--- config.mk ---
export PLATFORM = ihp-sg13g2
export DESIGN_NAME = seg_scan_capture
export DESIGN_NICKNAME = d
export VERILOG_FILES = /design/src/rtl/seg_scan_capture.sv
export SDC_FILE = /design/constraint.sdc
export NUM_CORES = 1
export LEC_CHECK = 0
export ABC_CLOCK_PERIOD_IN_PS = 3200
export BUFFER_PORTS_ARGS = -buffer_cell sg13g2_buf_2
export CORE_MARGIN = 22
export CORE_UTILIZATION = 50
export DETAILED_ROUTE_END_ITERATION = 8
export GPL_ROUTABILITY_DRIVEN = 0
export PLACE_DENSITY = 0.72
export SLEW_MARGIN = 25
export SYNTH_ARGS = -nofsm -noshare
export SYNTH_HDL_FRONTEND = slang
export SYNTH_SLANG_ARGS = --single-unit
--- constraint.sdc ---
create_clock -name clk -period 3.2 [get_ports clk]
set_input_delay 0 -clock clk [delete_from_list [all_inputs] [get_ports clk]]
set_output_delay 0 -clock clk [all_outputs]
set_load 0.03 [all_outputs]
--- src/rtl/seg_scan_capture.sv ---
// Samples a multiplexed 4-digit 7-segment display bus back into BCD.
// Define SEG_SCAN_CAPTURE_DP_EN to also capture the decimal points.
module seg_scan_capture #(
  parameter int SETTLE_CYC  = 16,
  parameter int TIMEOUT_CYC = 2_000_000
) (
  input  logic        clk,
  input  logic        rst_n,
  input  logic [6:0]  seg,
  input  logic [3:0]  an,
  input  logic        dp,
  input  logic        clr_err,
  output logic [15:0] digit,
  output logic [3:0]  blank,
  output logic [3:0]  dp_out,
  output logic        frame_valid,
  output logic        err_seg,
  output logic        err_an,
  output logic        stale
);

  localparam int SW = $clog2(SETTLE_CYC + 1);
  localparam int TW = $clog2(TIMEOUT_CYC + 1);

  typedef enum logic {
    WAIT,
    HOLD
  } state_t;

  logic [6:0] seg_s1;
  logic [6:0] seg_s2;
  logic [3:0] an_s1;
  logic [3:0] an_s2;
  logic       dp_s2;

  always_ff @(posedge clk or negedge rst_n) begin
    if (!rst_n) begin
      seg_s1 <= '0;
      seg_s2 <= '0;
      an_s1  <= '0;
      an_s2  <= '0;
    end else begin
      seg_s1 <= seg;
      seg_s2 <= seg_s1;
      an_s1  <= an;
      an_s2  <= an_s1;
    end
  end

`ifdef SEG_SCAN_CAPTURE_DP_EN
  localparam int VW = 12;

  logic dp_s1;

  always_ff @(posedge clk or negedge rst_n) begin
    if (!rst_n) begin
      dp_s1 <= 1'b0;
      dp_s2 <= 1'b0;
    end else begin
      dp_s1 <= dp;
      dp_s2 <= dp_s1;
    end
  end

  logic [VW-1:0] vec;
  assign vec = {an_s2, seg_s2, dp_s2};
`else
  localparam int VW = 11;

  logic dp_unused;
  assign dp_unused = dp;
  assign dp_s2     = 1'b1;

  logic [VW-1:0] vec;
  assign vec = {an_s2, seg_s2};
`endif

  state_t        state;
  logic [SW-1:0] stab_cnt;
  logic [VW-1:0] vec_q;
  logic          changed;
  logic          sample;

  assign changed = (vec != vec_q);
  assign sample  = (state == WAIT) && !changed &&
                   (stab_cnt == SW'(SETTLE_CYC - 1));

  always_ff @(posedge clk or negedge rst_n) begin
    if (!rst_n) begin
      state    <= WAIT;
      stab_cnt <= '0;
      vec_q    <= '0;
    end else begin
      vec_q <= vec;
      if (changed) begin
        state    <= WAIT;
        stab_cnt <= '0;
      end else if (state == WAIT) begin
        if (sample) begin
          state <= HOLD;
        end else begin
          stab_cnt <= stab_cnt + 1'b1;
        end
      end
    end
  end

  logic       one_hot;
  logic [1:0] pos;

  always_comb begin
    one_hot = 1'b1;
    pos     = 2'd0;
    case (an_s2)
      4'b1110: pos = 2'd0;
      4'b1101: pos = 2'd1;
      4'b1011: pos = 2'd2;
      4'b0111: pos = 2'd3;
      default: one_hot = 1'b0;
    endcase
  end

  logic [3:0] dec_val;
  logic       dec_ok;
  logic       dec_blank;

  always_comb begin
    dec_val   = 4'h0;
    dec_ok    = 1'b1;
    dec_blank = 1'b0;
    case (seg_s2)
      7'h40: dec_val = 4'd0;
      7'h79: dec_val = 4'd1;
      7'h24: dec_val = 4'd2;
      7'h30: dec_val = 4'd3;
      7'h19: dec_val = 4'd4;
      7'h12: dec_val = 4'd5;
      7'h02: dec_val = 4'd6;
      7'h78: dec_val = 4'd7;
      7'h00: dec_val = 4'd8;
      7'h10: dec_val = 4'd9;
      7'h7F: dec_blank = 1'b1;
      default: begin
        dec_val = 4'hF;
        dec_ok  = 1'b0;
      end
    endcase
  end

  logic       store;
  logic       an_bad;
  logic       seg_bad;
  logic [3:0] pos_mask;

  assign store    = sample && one_hot;
  assign an_bad   = sample && !one_hot && (an_s2 != 4'hF);
  assign seg_bad  = store && !dec_ok;
  assign pos_mask = store ? ~an_s2 : 4'h0;

  logic [15:0]   sh_digit;
  logic [3:0]    sh_blank;
  logic [3:0]    seen;
  logic          frame_go;
  logic [TW-1:0] cap_cnt;

  assign frame_go = (seen == 4'hF);

  always_ff @(posedge clk or negedge rst_n) begin
    if (!rst_n) begin
      sh_digit    <= '0;
      sh_blank    <= '0;
      seen        <= '0;
      digit       <= '0;
      blank       <= '0;
      frame_valid <= 1'b0;
      err_seg     <= 1'b0;
      err_an      <= 1'b0;
      stale       <= 1'b0;
      cap_cnt     <= '0;
    end else begin
      frame_valid <= frame_go;
      if (frame_go) begin
        digit <= sh_digit;
        blank <= sh_blank;
      end
      seen <= (frame_go ? 4'h0 : seen) | pos_mask;
      if (store) begin
        sh_digit[{pos, 2'b00} +: 4] <= dec_val;
        sh_blank[pos]               <= dec_blank;
      end
      // a fresh error outranks a same-cycle clear
      err_seg <= (err_seg & ~clr_err) | seg_bad;
      err_an  <= (err_an & ~clr_err) | an_bad;
      if (store) begin
        cap_cnt <= '0;
      end else if (cap_cnt != TW'(TIMEOUT_CYC)) begin
        cap_cnt <= cap_cnt + 1'b1;
      end
      if (frame_go) begin
        stale <= 1'b0;
      end else if (!store &&
                   cap_cnt == TW'(TIMEOUT_CYC - 1)) begin
        stale <= 1'b1;
      end
    end
  end

`ifdef SEG_SCAN_CAPTURE_DP_EN
  logic [3:0] sh_dp;

  always_ff @(posedge clk or negedge rst_n) begin
    if (!rst_n) begin
      sh_dp  <= '0;
      dp_out <= '0;
    end else begin
      if (store) begin
        sh_dp[pos] <= ~dp_s2;
      end
      if (frame_go) begin
        dp_out <= sh_dp;
      end
    end
  end
`else
  assign dp_out = 4'h0;
`endif

endmodule

# Word-level counts from Yosys, hierarchy flattened
# Cells that the tools add are included.
# classes
order_cmp	2
n_addsub	3
n_reduce_logical	19
n_mux	21
n_shift	2
eq_ne	22
bitwise_logic	8
# op_table
operator	n
21-bit 2-to-1 mux	2
4-bit one-hot mux with 10 select lines	1
7-bit equality test, second input constant	4
21-bit by 1-bit adder with 21-bit output, second input constant	1
21-bit equality test, second input constant	1
7-bit by 5-bit equality test with 1-bit output, second input constant	3
21-bit != test, second input constant	1
16-bit bitwise mux	1
4-bit equality test, second input constant	4
4-bit by 6-bit variable shift with 16-bit output, first input constant	1
4-bit by 6-bit variable part select with 16-bit output	1
5-bit 2-to-1 mux	3
7-bit by 6-bit equality test with 1-bit output, second input constant	2
11-bit != test	1
11-bit OR reduction	1
1-bit 2-to-1 mux	9
1-bit logical AND	8
4-bit 2-to-1 mux	2
7-bit by 2-bit equality test with 1-bit output, second input constant	1
7-bit logical NOT	1
4-bit negator with 6-bit output	1
2-bit one-hot mux with 3 select lines	1
5-bit by 1-bit adder with 5-bit output, second input constant	1
5-bit by 4-bit equality test with 1-bit output, second input constant	1
18 further kinds	25
# word_totals
regBits	108
out_inout_bits	28
elab_cells	94

# Longest topological paths before layout
# Gate-level depths: netlist (run 1).
# depth
word_depth	9
ltp_mapped	8
depth_no_buf	6

# Worst setup path before layout (run 1)
# Ideal clock, no wire load.
# synth_timing
kind	flip-flop to flip-flop
from	register seg_s2[4]
to	register sh_digit[12]
path_stages_with_launch	8
path_slack_ns	1.852
required_time_ns	3.083
setup_ns	0.117
t_arrival_ns	1.231
cell_sequence	dfrbpq_1 xnor2_1 nand4_1 nor4_2 nand4_1 buf_4 a221oi_1 a21o_1
# synth_via
elab_chain_cells	5
word_cells_on_any_way	20
classes_between	11 x eq/ne; 1 x shift; 2 x mux; 6 x reduce/logical
# synth_lines
element	line	text
start: declaration	31	logic [6:0] seg_s2;
start signal: assignment	44	seg_s2 <= seg_s1;
7-bit equality test / 11-bit != test (equally long branches)	131, 84	
2-bit OR reduction (no line) / 1-bit logical NOT (equally long branches)	--	
4-bit one-hot mux with 10 select lines / 1-bit logical AND (equally long branches)	131, 85	
4-bit by 6-bit variable part select with 16-bit output / 1-bit logical AND (equally long branches)	188, 85	
16-bit bitwise mux / 1-bit logical AND (equally long branches)	188, 155	
end signal: indexed assignment	188	sh_digit[{pos, 2'b00} +: 4] <= dec_val;
end: declaration	160	logic [15:0] sh_digit;
# Parallel ways exist; a longest one is shown, timed or not.
# A chain may end at the register's enable or synchronous reset.

# Final worst setup path (run 1)
# layout_timing
from	register cap_cnt[1]
to	register cap_cnt[20]
# layout_via
elab_chain_cells	3
word_cells_on_any_way	5
classes_between	1 x add/sub; 1 x eq/ne; 2 x mux; 1 x reduce/logical
# layout_lines
element	line	text
start: declaration	164	logic [TW-1:0] cap_cnt;
start signal: assignment	197	cap_cnt <= cap_cnt + 1'b1;
21-bit by 1-bit adder with 21-bit output	197	
21-bit 2-to-1 mux	196	end else if (cap_cnt != TW'(TIMEOUT_CYC)) begin
21-bit 2-to-1 mux	194	if (store) begin
# Parallel ways exist; a longest one is shown, timed or not. The select of a mux whose other input is x is not followed.

==> impl_metrics.yaml, run 1 <==
outcome:
  outcome: "complete, but fails checks"
  violations: "fanout limit"
setup_path:
  startpoint_type: "flip-flop"
  slowest_stage: "nand4_1"
  rr_endpoint: "cap_cnt[20]$_DFFE_PN0P_"
  crit_fanout: 7
  crit_path_end_kind: "flip-flop"
  crit_buf_inv: 0
  r2r_slack_ps: 1430
  cp-endpoint: "cap_cnt[20]$_DFFE_PN0P_"
  cp_cell_sequence: "and4_2, nand4_1, nor3_1, nand4_1, xor2_1, nor2_1"
  r2r_cells: 6
  crit_type: "flip-flop to flip-flop"
  cp.depth: 6
  critPathTopFamily: "simple AND/OR/NAND/NOR gates"
  cp_common_cell: "nand4_1"
  worstPathRequired_ps: 3410
  timing.rr.start: "cap_cnt[1]$_DFFE_PN0P_"
  crit_path_start: "cap_cnt[1]$_DFFE_PN0P_"
  arrival_ps: 1980
  max_stage_delay_ps: 410
timing:
  skew_ps: 5.123
  max_freq_mhz: 565.6
  fin_tns_setup_ps: 0
  min_period_ps: 1768
  setup_viol_count_final: 0
  fanout_violations: 1
  slew_viol_final: 0
  tightestPinTransition_ps: 528.9
  hold_violations: 0
  layout_worst_path_cycle_share: 0.5525
  slew-limit-headroom: 0.7891
  rsz0062_at_grt: "no"
  holdWs_ps: 121.5
die:
  die_y_um: 171.6
  die-area_um2: 29460
  die_w_um: 171.6
  core_um2: 15870
  start_util: 0.5134
  io_pins: 43
  taps: 0
  fp-row-count: 33
global_route:
  antenna_found_initial: 0
  grt_max_degree: 17
  grt_pass1_wl_um: 18180
  grt_pass1_vias: 2925
  gr-total-overflow: 0
  track_usage: 0.05497
route:
  viasPerCell: 6.130
  routed-wl-metal3_um: 4898
  drc: 0
  dr.pass1.iters: 4
  ant_nets: 0
  via_count: 2777
  drtIter0Drc: 123
  wl_per_cell_um: 24.27
  wl_metal4_um: 228
  wl_metal2_um: 5866
  routed_wl_um: 10990
job:
  cap_violations: 0
power_and_ir_drop:
  power_frac_seq: 0.711
  netSwitchingPower_mw: 0.3445
  finalPower_mw: 2.578
  clock_power_share: 0.264
  p_int_mw: 2.233
  peakVddDrop_v: 0.004117
  switching_share: 0.1336
  leakagePower_nw: 478.4
  pwr_density_cell_nw_per_um2: 282.9
  comb_power_share: 0.026
clocking:
  cts.path.max_buffers: 2
  cts_buffers: 17
  clk_latency_ps: 340
  cts_setup_buffers: 0
  cts_root_buf: "buf_4"
  htreeDepth: 4
  path_clk_slew_ps: 40
  cts_tree: "done"
  clock_sinks: 108
placement:
  dp_hpwl_um: 8098
  portBuffers: 37
finish:
  final_cell_mix: "108 x dfrbpq_1, 38 x nor2_1, 37 x buf_2, 30 x buf_1, 26 x mux2_1"
  nets: 466
  layout_commonest_cell: "dfrbpq_1"
  final_core_util: 0.5743
  layout-drive-gt1-share: 0.1347
  area_delta_synth_final_pct: 11.85
  antenna_cells: 0
yosys:
  ys.warnings.count: 1
  synth_area_um2: 8147
  ys_types: 35
  synth_area_leader_cell: "dfrbpq_1"
  yosys-top-cells-area: "dfrbpq_1 65%, mux2_1 5.8%, xnor2_1 3.7%"
  synth_seq_area_share: 0.6494
  synth.avg_cell_area_um2: 22.20
  syn_inst: 367
  synth_top_area_share: 0.6494
  ys_ff_latch: 108
min_path:
  hold_class: "input port to flip-flop"
[power by group through the flow]
stage | logic, mW | registers, mW | clock network, mW
after CTS | 0.0657 | 1.83 | 0.702
after floorplan | 0.0327 | 1.85 | 0
after detailed placement | 0.0560 | 1.85 | 0
final | 0.0658 | 1.83 | 0.679
after global placement | 0.0541 | 1.85 | 0
after global routing | 0.0721 | 1.83 | 0.749
[through the flow]
stage                     cells  setup WS [ps]  area [µm²]
after floorplan             370           1852        8168
after global placement      419           1519        8486
after detailed placement    419           1464        8486
after CTS                   453           1446        9112
after global routing        453           1305        9112
final                       453           1432        9112
[routing by layer]
metal / up-vias / global-route usage / share of wire
Metal5: - / 0 / 0
Metal4: 0 / 0 / 0.021
Metal3: 44 / 0.08765 / 0.45
Metal1: 1503 / - / -
Metal2: 1230 / 0.1382 / 0.53
[state kept, by name (all words and copies together), names as in the netlist, 4 cells and up]
register / flops
an_s1: 4
an_s2: 4
blank: 4
cap_cnt: 21
digit: 16
seen: 4
seg_s1: 7
seg_s2: 7
sh_blank: 4
sh_digit: 16
stab_cnt: 5
vec_q: 11
[final cells by class]
cell class	count	area [µm²]
fill	804	6755
sequential	108	5291
multi-input combinational	228	2547
timing repair buffer	80	765.7
clock buffer	17	391.9
inverter	12	65.32
tie	4	29.03
clock inverter	4	21.77
[cells in the mapped netlist]
cell      count
xor2_1       15
mux2_2        2
buf_2         1
o21ai_1      20
inv_1        12
xnor2_1      21
buf_4         3
or3_2         1
nand2_1      23
nor2b_1       3
or3_1         4
or2_2         1
and2_1        3
or4_1         2
and4_1        1
dfrbpq_1    108
nor2_1       38
tielo         1
and3_1        1
nand2b_1      7
or2_1         1
nand3_1      14
mux2_1       26
nor4_1        4
buf_8         5
nor3_1        7
a21oi_1       7
nand4_1      14
a22oi_1       2
buf_1         9
nor4_2        1
a21o_1        4
nand2_2       1
a221oi_1      4
and4_2        1
[what timing repair did]
| item | in CTS | in global routing |
|---|---|---|
| hold endpoints to repair | 18 | 0 |
| gates resized for setup | 0 | 0 |
| hold buffers | 13 | 0 |
[how the worst min path moves through the flow]
stage	startpoint	to	cells after the start	slack (ps)
final	an[1]	an_s1[1]$_DFF_PN0_	2	120
after global routing	an[1]	an_s1[1]$_DFF_PN0_	2	80
after CTS	seg[0]	seg_s1[0]$_DFF_PN0_	2	100
after detailed placement	seg[6]	seg_s1[6]$_DFF_PN0_	1	90
after global placement	an[0]	an_s1[0]$_DFF_PN0_	1	90
after floorplan	an[0]	an_s1[0]$_DFF_PN0_	0	30
[kinds of logic (layout without fill, tap and decap cells)]
family	after synthesis	in the layout	share of synthesized area
and+or+nand+nor	127	127	0.1396
DFF	108	108	0.6494
other	1	4	0.0008909
AOI/OAI and AO/OA	37	37	0.04609
buffers and inverters	30	113	0.03697
xor gates and xnor gates	36	36	0.06414
muxes	28	28	0.06281
Power figures use the tool's default switching activity.
==> run 2, diff against run 1 <==
ABC_AREA = 1   (was default)
ABC_CLOCK_PERIOD_IN_PS = 1500   (was 3200)
PLACE_DENSITY = 0.75   (was 0.72)
clock period = 1.5 ns   (was 3.2 ns; I/O delays follow)
==> impl_metrics.yaml, run 2 <==
yosys:
  ys_ff_latch: 108
  synth_top_area_share: 0.6525
  synth_area_um2: 8109
  syn_inst: 433
  yosysMostFrequentCell: "dfrbpq_1"
  ys.flop_type: "dfrbpq_1"
  synth.avg_cell_area_um2: 18.73
  ys_types: 30
  synth_seq_area_share: 0.6525
  ys.warnings.count: 1
  yosys-top-cells-area: "dfrbpq_1 65%, nand2_1 5.4%, nor2_1 4.4%"
  synth_area_leader_cell: "dfrbpq_1"
  yosys-top-cells-count: "108 x dfrbpq_1, 61 x inv_1, 60 x nand2_1"
setup_path:
  cp-endpoint: "cap_cnt[19]$_DFFE_PN0P_"
  rr_endpoint: "cap_cnt[19]$_DFFE_PN0P_"
  crit_path_end_kind: "flip-flop"
  worstPathRequired_ps: 1720
  arrival_ps: 1640
  timing.rr.start: "cap_cnt[0]$_DFFE_PN0P_"
  crit_type: "flip-flop to flip-flop"
  r2r_slack_ps: 80
  crit_fanout: 4
  crit_path_start: "cap_cnt[0]$_DFFE_PN0P_"
  startpoint_type: "flip-flop"
  r2r_cells: 13
power_and_ir_drop:
  peakVddDrop_v: 0.007423
  pwr_density_cell_nw_per_um2: 581.8
  leakagePower_nw: 459.2
  finalPower_mw: 5.504
die:
  taps: 0
  start_util: 0.5110
  die_w_um: 171.3
  core_um2: 15870
  die_y_um: 171.3
  die-area_um2: 29360
  fp-row-count: 33
  io_pins: 43
timing:
  min_period_ps: 1420
  slew_viol_final: 0
  layout_worst_path_cycle_share: 0.9466
  tightestPinTransition_ps: 229.6
  setup_viol_count_final: 0
  max_freq_mhz: 704.3
  skew_ps: 4.723
  fanout_violations: 1
  slew-limit-headroom: 0.9084
  hold_violations: 0
  fin_tns_setup_ps: 0
route:
  wl_metal2_um: 6370
  dr.pass1.iters: 4
  drc: 0
  ant_nets: 0
  routed_wl_um: 11900
  routed-wl-metal3_um: 5205
  drtIter0Drc: 98
  viasPerCell: 5.636
  wl_metal4_um: 323
  via_count: 3111
  wl_per_cell_um: 21.56
global_route:
  grt_pass1_wl_um: 19070
  gr-total-overflow: 0
  grt_max_degree: 17
  antenna_found_initial: 0
  track_usage: 0.05719
  grt_pass1_vias: 3164
job:
  cap_violations: 0
clocking:
  path_clk_slew_ps: 40
  cts.path.max_buffers: 2
  cts_tree: "done"
  cts_root_buf: "buf_4"
  clk_latency_ps: 330
  cts_buffers: 17
  clock_sinks: 108
  htreeDepth: 4
outcome:
  outcome: "complete, but fails checks"
  violations: "fanout limit"
placement:
  dp_hpwl_um: 8873
  portBuffers: 37
  post_dp_cell_area_um2: 8638
finish:
  antenna_cells: 0
  layout-drive-gt1-share: 0.1630
  regMostFlops: "cap_cnt"
  top_regs: "cap_cnt (21), digit (16), sh_digit (16)"
  nets: 565
  area_delta_synth_final_pct: 16.67
  finalInstanceArea_um2: 9460
  final_cell_mix: "108 x dfrbpq_1, 65 x inv_1, 59 x nand2_1, 46 x nor2_1, 45 x buf_1"
  layout_commonest_cell: "dfrbpq_1"
  largest_reg_flops: 21
min_path:
  hold_class: "input port to async pin"
## run 2: cell types whose count changed after synthesis, moves of 11 or more
cell and delta:
mux2_1 -14, xor2_1 -15, nand2_1 +37, nor3_1 +15, nor2_1 +11, inv_1 +49
## run 2: kinds of logic (layout without fill, tap and decap cells)
family | count (synthesis) | in the layout | synth area share
other | 1 | 4 | 0.0008951
buffers and inverters | 77 | 193 | 0.06019
AO/OA/AOI/OAI | 42 | 42 | 0.04878
multiplexers | 12 | 12 | 0.02685
flip-flops | 108 | 108 | 0.6525
XOR/XNOR | 11 | 11 | 0.01969
AND/OR/NAND/NOR | 182 | 182 | 0.1911
## run 2: worst min path at each step
stage | startpoint | end | slack (ps)
final | rst_n | an_s2[3]$_DFF_PN0_ | 50
after global routing | rst_n | an_s2[2]$_DFF_PN0_ | 60
after CTS | rst_n | an_s2[3]$_DFF_PN0_ | 50
after detailed placement | an[2] | an_s1[2]$_DFF_PN0_ | 90
after global placement | an[3] | an_s1[3]$_DFF_PN0_ | 90
after floorplan | an[0] | an_s1[0]$_DFF_PN0_ | 30
## run 2: where the power goes
group | total [mW] | switching [mW] | internal [mW]
Sequential | 3.91 | 0.0163 | 3.89
Clock | 1.46 | 0.651 | 0.812
Combinational | 0.133 | 0.0786 | 0.0546
Total | 5.50 | 0.746 | 4.76
## run 2: layout make-up
type | instances | area (µm²)
fillers | 787 | 6407
flip-flops and latches | 108 | 5291
multi-input cells | 247 | 2355
repair buffers | 106 | 1003
clock buffers | 17 | 391.9
inverters | 66 | 368.3
tie cells | 4 | 29.03
clock inverters | 4 | 21.77
## run 2: through the flow
| step | hold slack, ps | utilization | setup slack [ps] | instances |
|---|---|---|---|---|
| final | 45.37 | 0.5962 | 80.12 | 552 |
| after global routing | 58.96 | 0.5962 | -14.90 | 552 |
| after CTS | 45.83 | 0.5828 | 36.81 | 535 |
| after detailed placement | 91.05 | 0.5444 | 72.45 | 502 |
| after global placement | 90.98 | 0.5444 | 137.9 | 502 |
| after floorplan | 32.23 | - | 138.4 | 436 |
## run 2: worst max-delay path, cell delays in order, from the launching register on
cell and delay, ps:
dfrbpq_1 210, nand2_2 90, nor3_2 100, nand3_1 100, buf_4 100, nor3_2 90
nand3_1 120, buf_4 100, nor4_2 110, buf_2 120, inv_2 30, nor2b_2 50
nor2_1 40, nor2_2 40
## run 2: per-layer routing
metal,part of all wire,GRT usage
Metal5,0.00017,0
Metal3,0.44,0.08980
Metal4,0.027,0.0003174
Metal2,0.54,0.1454
## run 2: timing repair
action | 4_1_cts | 5_1_grt
endpoints found under the setup margin | 0 | 43
setup buffers | 0 | 17
hold buffers | 12 | 0
resized for setup | 0 | 8
hold endpoints to repair | 13 | 0
==> run 3, diff against run 2 <==
CORE_UTILIZATION = 53   (was 50)
CTS_BUF_LIST = sg13g2_buf_8   (was default)
PLACE_DENSITY = 0.79   (was 0.75)
==> impl_metrics.yaml, run 3 (synthesis results as in run 2) <==
setup_path:
  crit_path_end_kind: "flip-flop"
  crit_buf_inv: 4
  arrival_ps: 1520
  slowest_stage: "dfrbpq_1"
  worstPathRequired_ps: 1610
  startpoint_type: "flip-flop"
  crit_fanout: 4
  cp_cell_sequence: "nand2_2, nor3_2, nand3_1, buf_1, nor3_2, nand3_1, buf_4, nor4_2, buf_2, inv_2, nor2b_2, nor2_1, nor2_2"
  crit_type: "flip-flop to flip-flop"
  max_stage_delay_ps: 210
  critPathTopFamily: "simple AND/OR/NAND/NOR gates"
die:
  core_um2: 14920
  die-area_um2: 28120
  die_w_um: 167.7
  die_y_um: 167.7
  fp-row-count: 32
  start_util: 0.5434
  io_pins: 43
  taps: 0
timing:
  holdWs_ps: 192.8
  max_freq_mhz: 707.7
  hold_violations: 0
  fanout_violations: 1
  skew_ps: 5.839
  tightestPinTransition_ps: 227.7
  setup_viol_count_final: 0
  min_period_ps: 1413
  slew-limit-headroom: 0.9092
  slew_viol_final: 0
  layout_worst_path_cycle_share: 0.9420
finish:
  antenna_cells: 0
  finalInstanceArea_um2: 9511
  nets: 577
  regMostFlops: "cap_cnt"
  final_cell_mix: "108 x dfrbpq_1, 65 x inv_1, 62 x buf_1, 59 x nand2_1, 46 x nor2_1"
  stdcell_count: 564
  area_delta_synth_final_pct: 17.30
  layout-drive-gt1-share: 0.1454
  top_regs: "cap_cnt (21), digit (16), sh_digit (16)"
  largest_reg_flops: 21
  layout_commonest_cell: "dfrbpq_1"
global_route:
  gr-total-overflow: 0
  grt_max_degree: 17
  grt_pass1_wl_um: 19300
  grt_pass1_vias: 3146
  track_usage: 0.05901
  antenna_found_initial: 0
clocking:
  htreeDepth: 4
  path_clk_slew_ps: 30
  clock_sinks: 108
  cts_tree: "done"
  clk_latency_ps: 230
  cts.path.max_buffers: 2
  cts_buffers: 17
  cts_root_buf: "buf_8"
route:
  ant_nets: 0
  viasPerCell: 5.612
  via_count: 3165
  drtIter0Drc: 139
  routed_wl_um: 12080
  drc: 0
  wl_per_cell_um: 21.42
  dr.pass1.iters: 4
power_and_ir_drop:
  peakVddDrop_v: 0.007747
  pwr_density_cell_nw_per_um2: 580.6
  leakagePower_nw: 399.9
placement:
  dp.cells: 509
  post_dp_cell_area_um2: 8687
  dp_hpwl_um: 9083
  portBuffers: 37
outcome:
  outcome: "complete, but fails checks"
  violations: "fanout limit"
min_path:
  hold_class: "flip-flop to flip-flop"
job:
  cap_violations: 0
==> run 3: cell types whose count changed in the layout (fill, tap and decap cells not counted), sizes merged <==
cell | before | now
buf | 111 | 122
dlygate4sd3 | 12 | 13
==> run 3: per-layer routing <==
layer | vias to the layer above | wire, µm | global-route usage
Metal3 | 66 | 4868 | 0.08704
Metal1 | 1736 | - | -
Metal5 | - | 0 | 0
Metal2 | 1363 | 6805 | 0.1568
Metal4 | 0 | 405 | 0.0004816
==> run 3: final timing paths <==
kind	from	endpoint	slack (ps)	cells past startpoint
worst max-delay path	cap_cnt[1]$_DFFE_PN0P_	cap_cnt[19]$_DFFE_PN0P_	90	13
min in group asynchronous	rst_n	cap_cnt[3]$_DFFE_PN0P_	340	2
max in group asynchronous	rst_n	seen[3]$_DFF_PN0_	610	5
worst min-delay path	seg_s1[3]$_DFF_PN0_	seg_s2[3]$_DFF_PN0_	190	0
worst min register to register	seg_s1[3]$_DFF_PN0_	seg_s2[3]$_DFF_PN0_	190	0
worst max register to register	cap_cnt[1]$_DFFE_PN0P_	cap_cnt[19]$_DFFE_PN0P_	90	13
==> run 3: metrics by stage <==
step                utilization  TNS, ps  setup WS, ps  power (mW)
detailed placement       0.5822        0         62.58       4.057
global route             0.6374   -221.6        -28.13       5.659
finish                   0.6374        0         86.99       5.522
CTS                      0.6248        0         53.78       5.555
global placement         0.5822        0         139.7       4.053
floorplan                     -        0         138.4       3.994
==> run 3: area by class of cell <==
cell class	count	area, µm²
Multi-Input combinational cell	247	2337
Fill cell	695	5411
Clock inverter	4	21.77
Clock buffer	17	401.0
Sequential cell	108	5291
Timing Repair Buffer	118	1063
Inverter	66	368.3
Tie cell	4	29.03
==> run 3: where the power goes <==
group | switching [mW] | internal [mW] | total [mW]
sequential | 0.0157 | 3.90 | 3.91
combinational | 0.0783 | 0.0568 | 0.135
clock | 0.642 | 0.834 | 1.48
total | 0.736 | 4.79 | 5.52
==> run 3: what timing repair did <==
item,in CTS,in global routing
endpoints found under the setup margin,0,31
hold buffers,13,0
endpoints found under the hold margin,14,0
gates resized for setup,0,6
setup buffers,0,21
==> run 3: worst reg2reg max path, delay by kind of cell, from the launching register on <==
family        cells  stage delay, ps
flops             1             210
simple gates      9             720
buf+inv           4             350
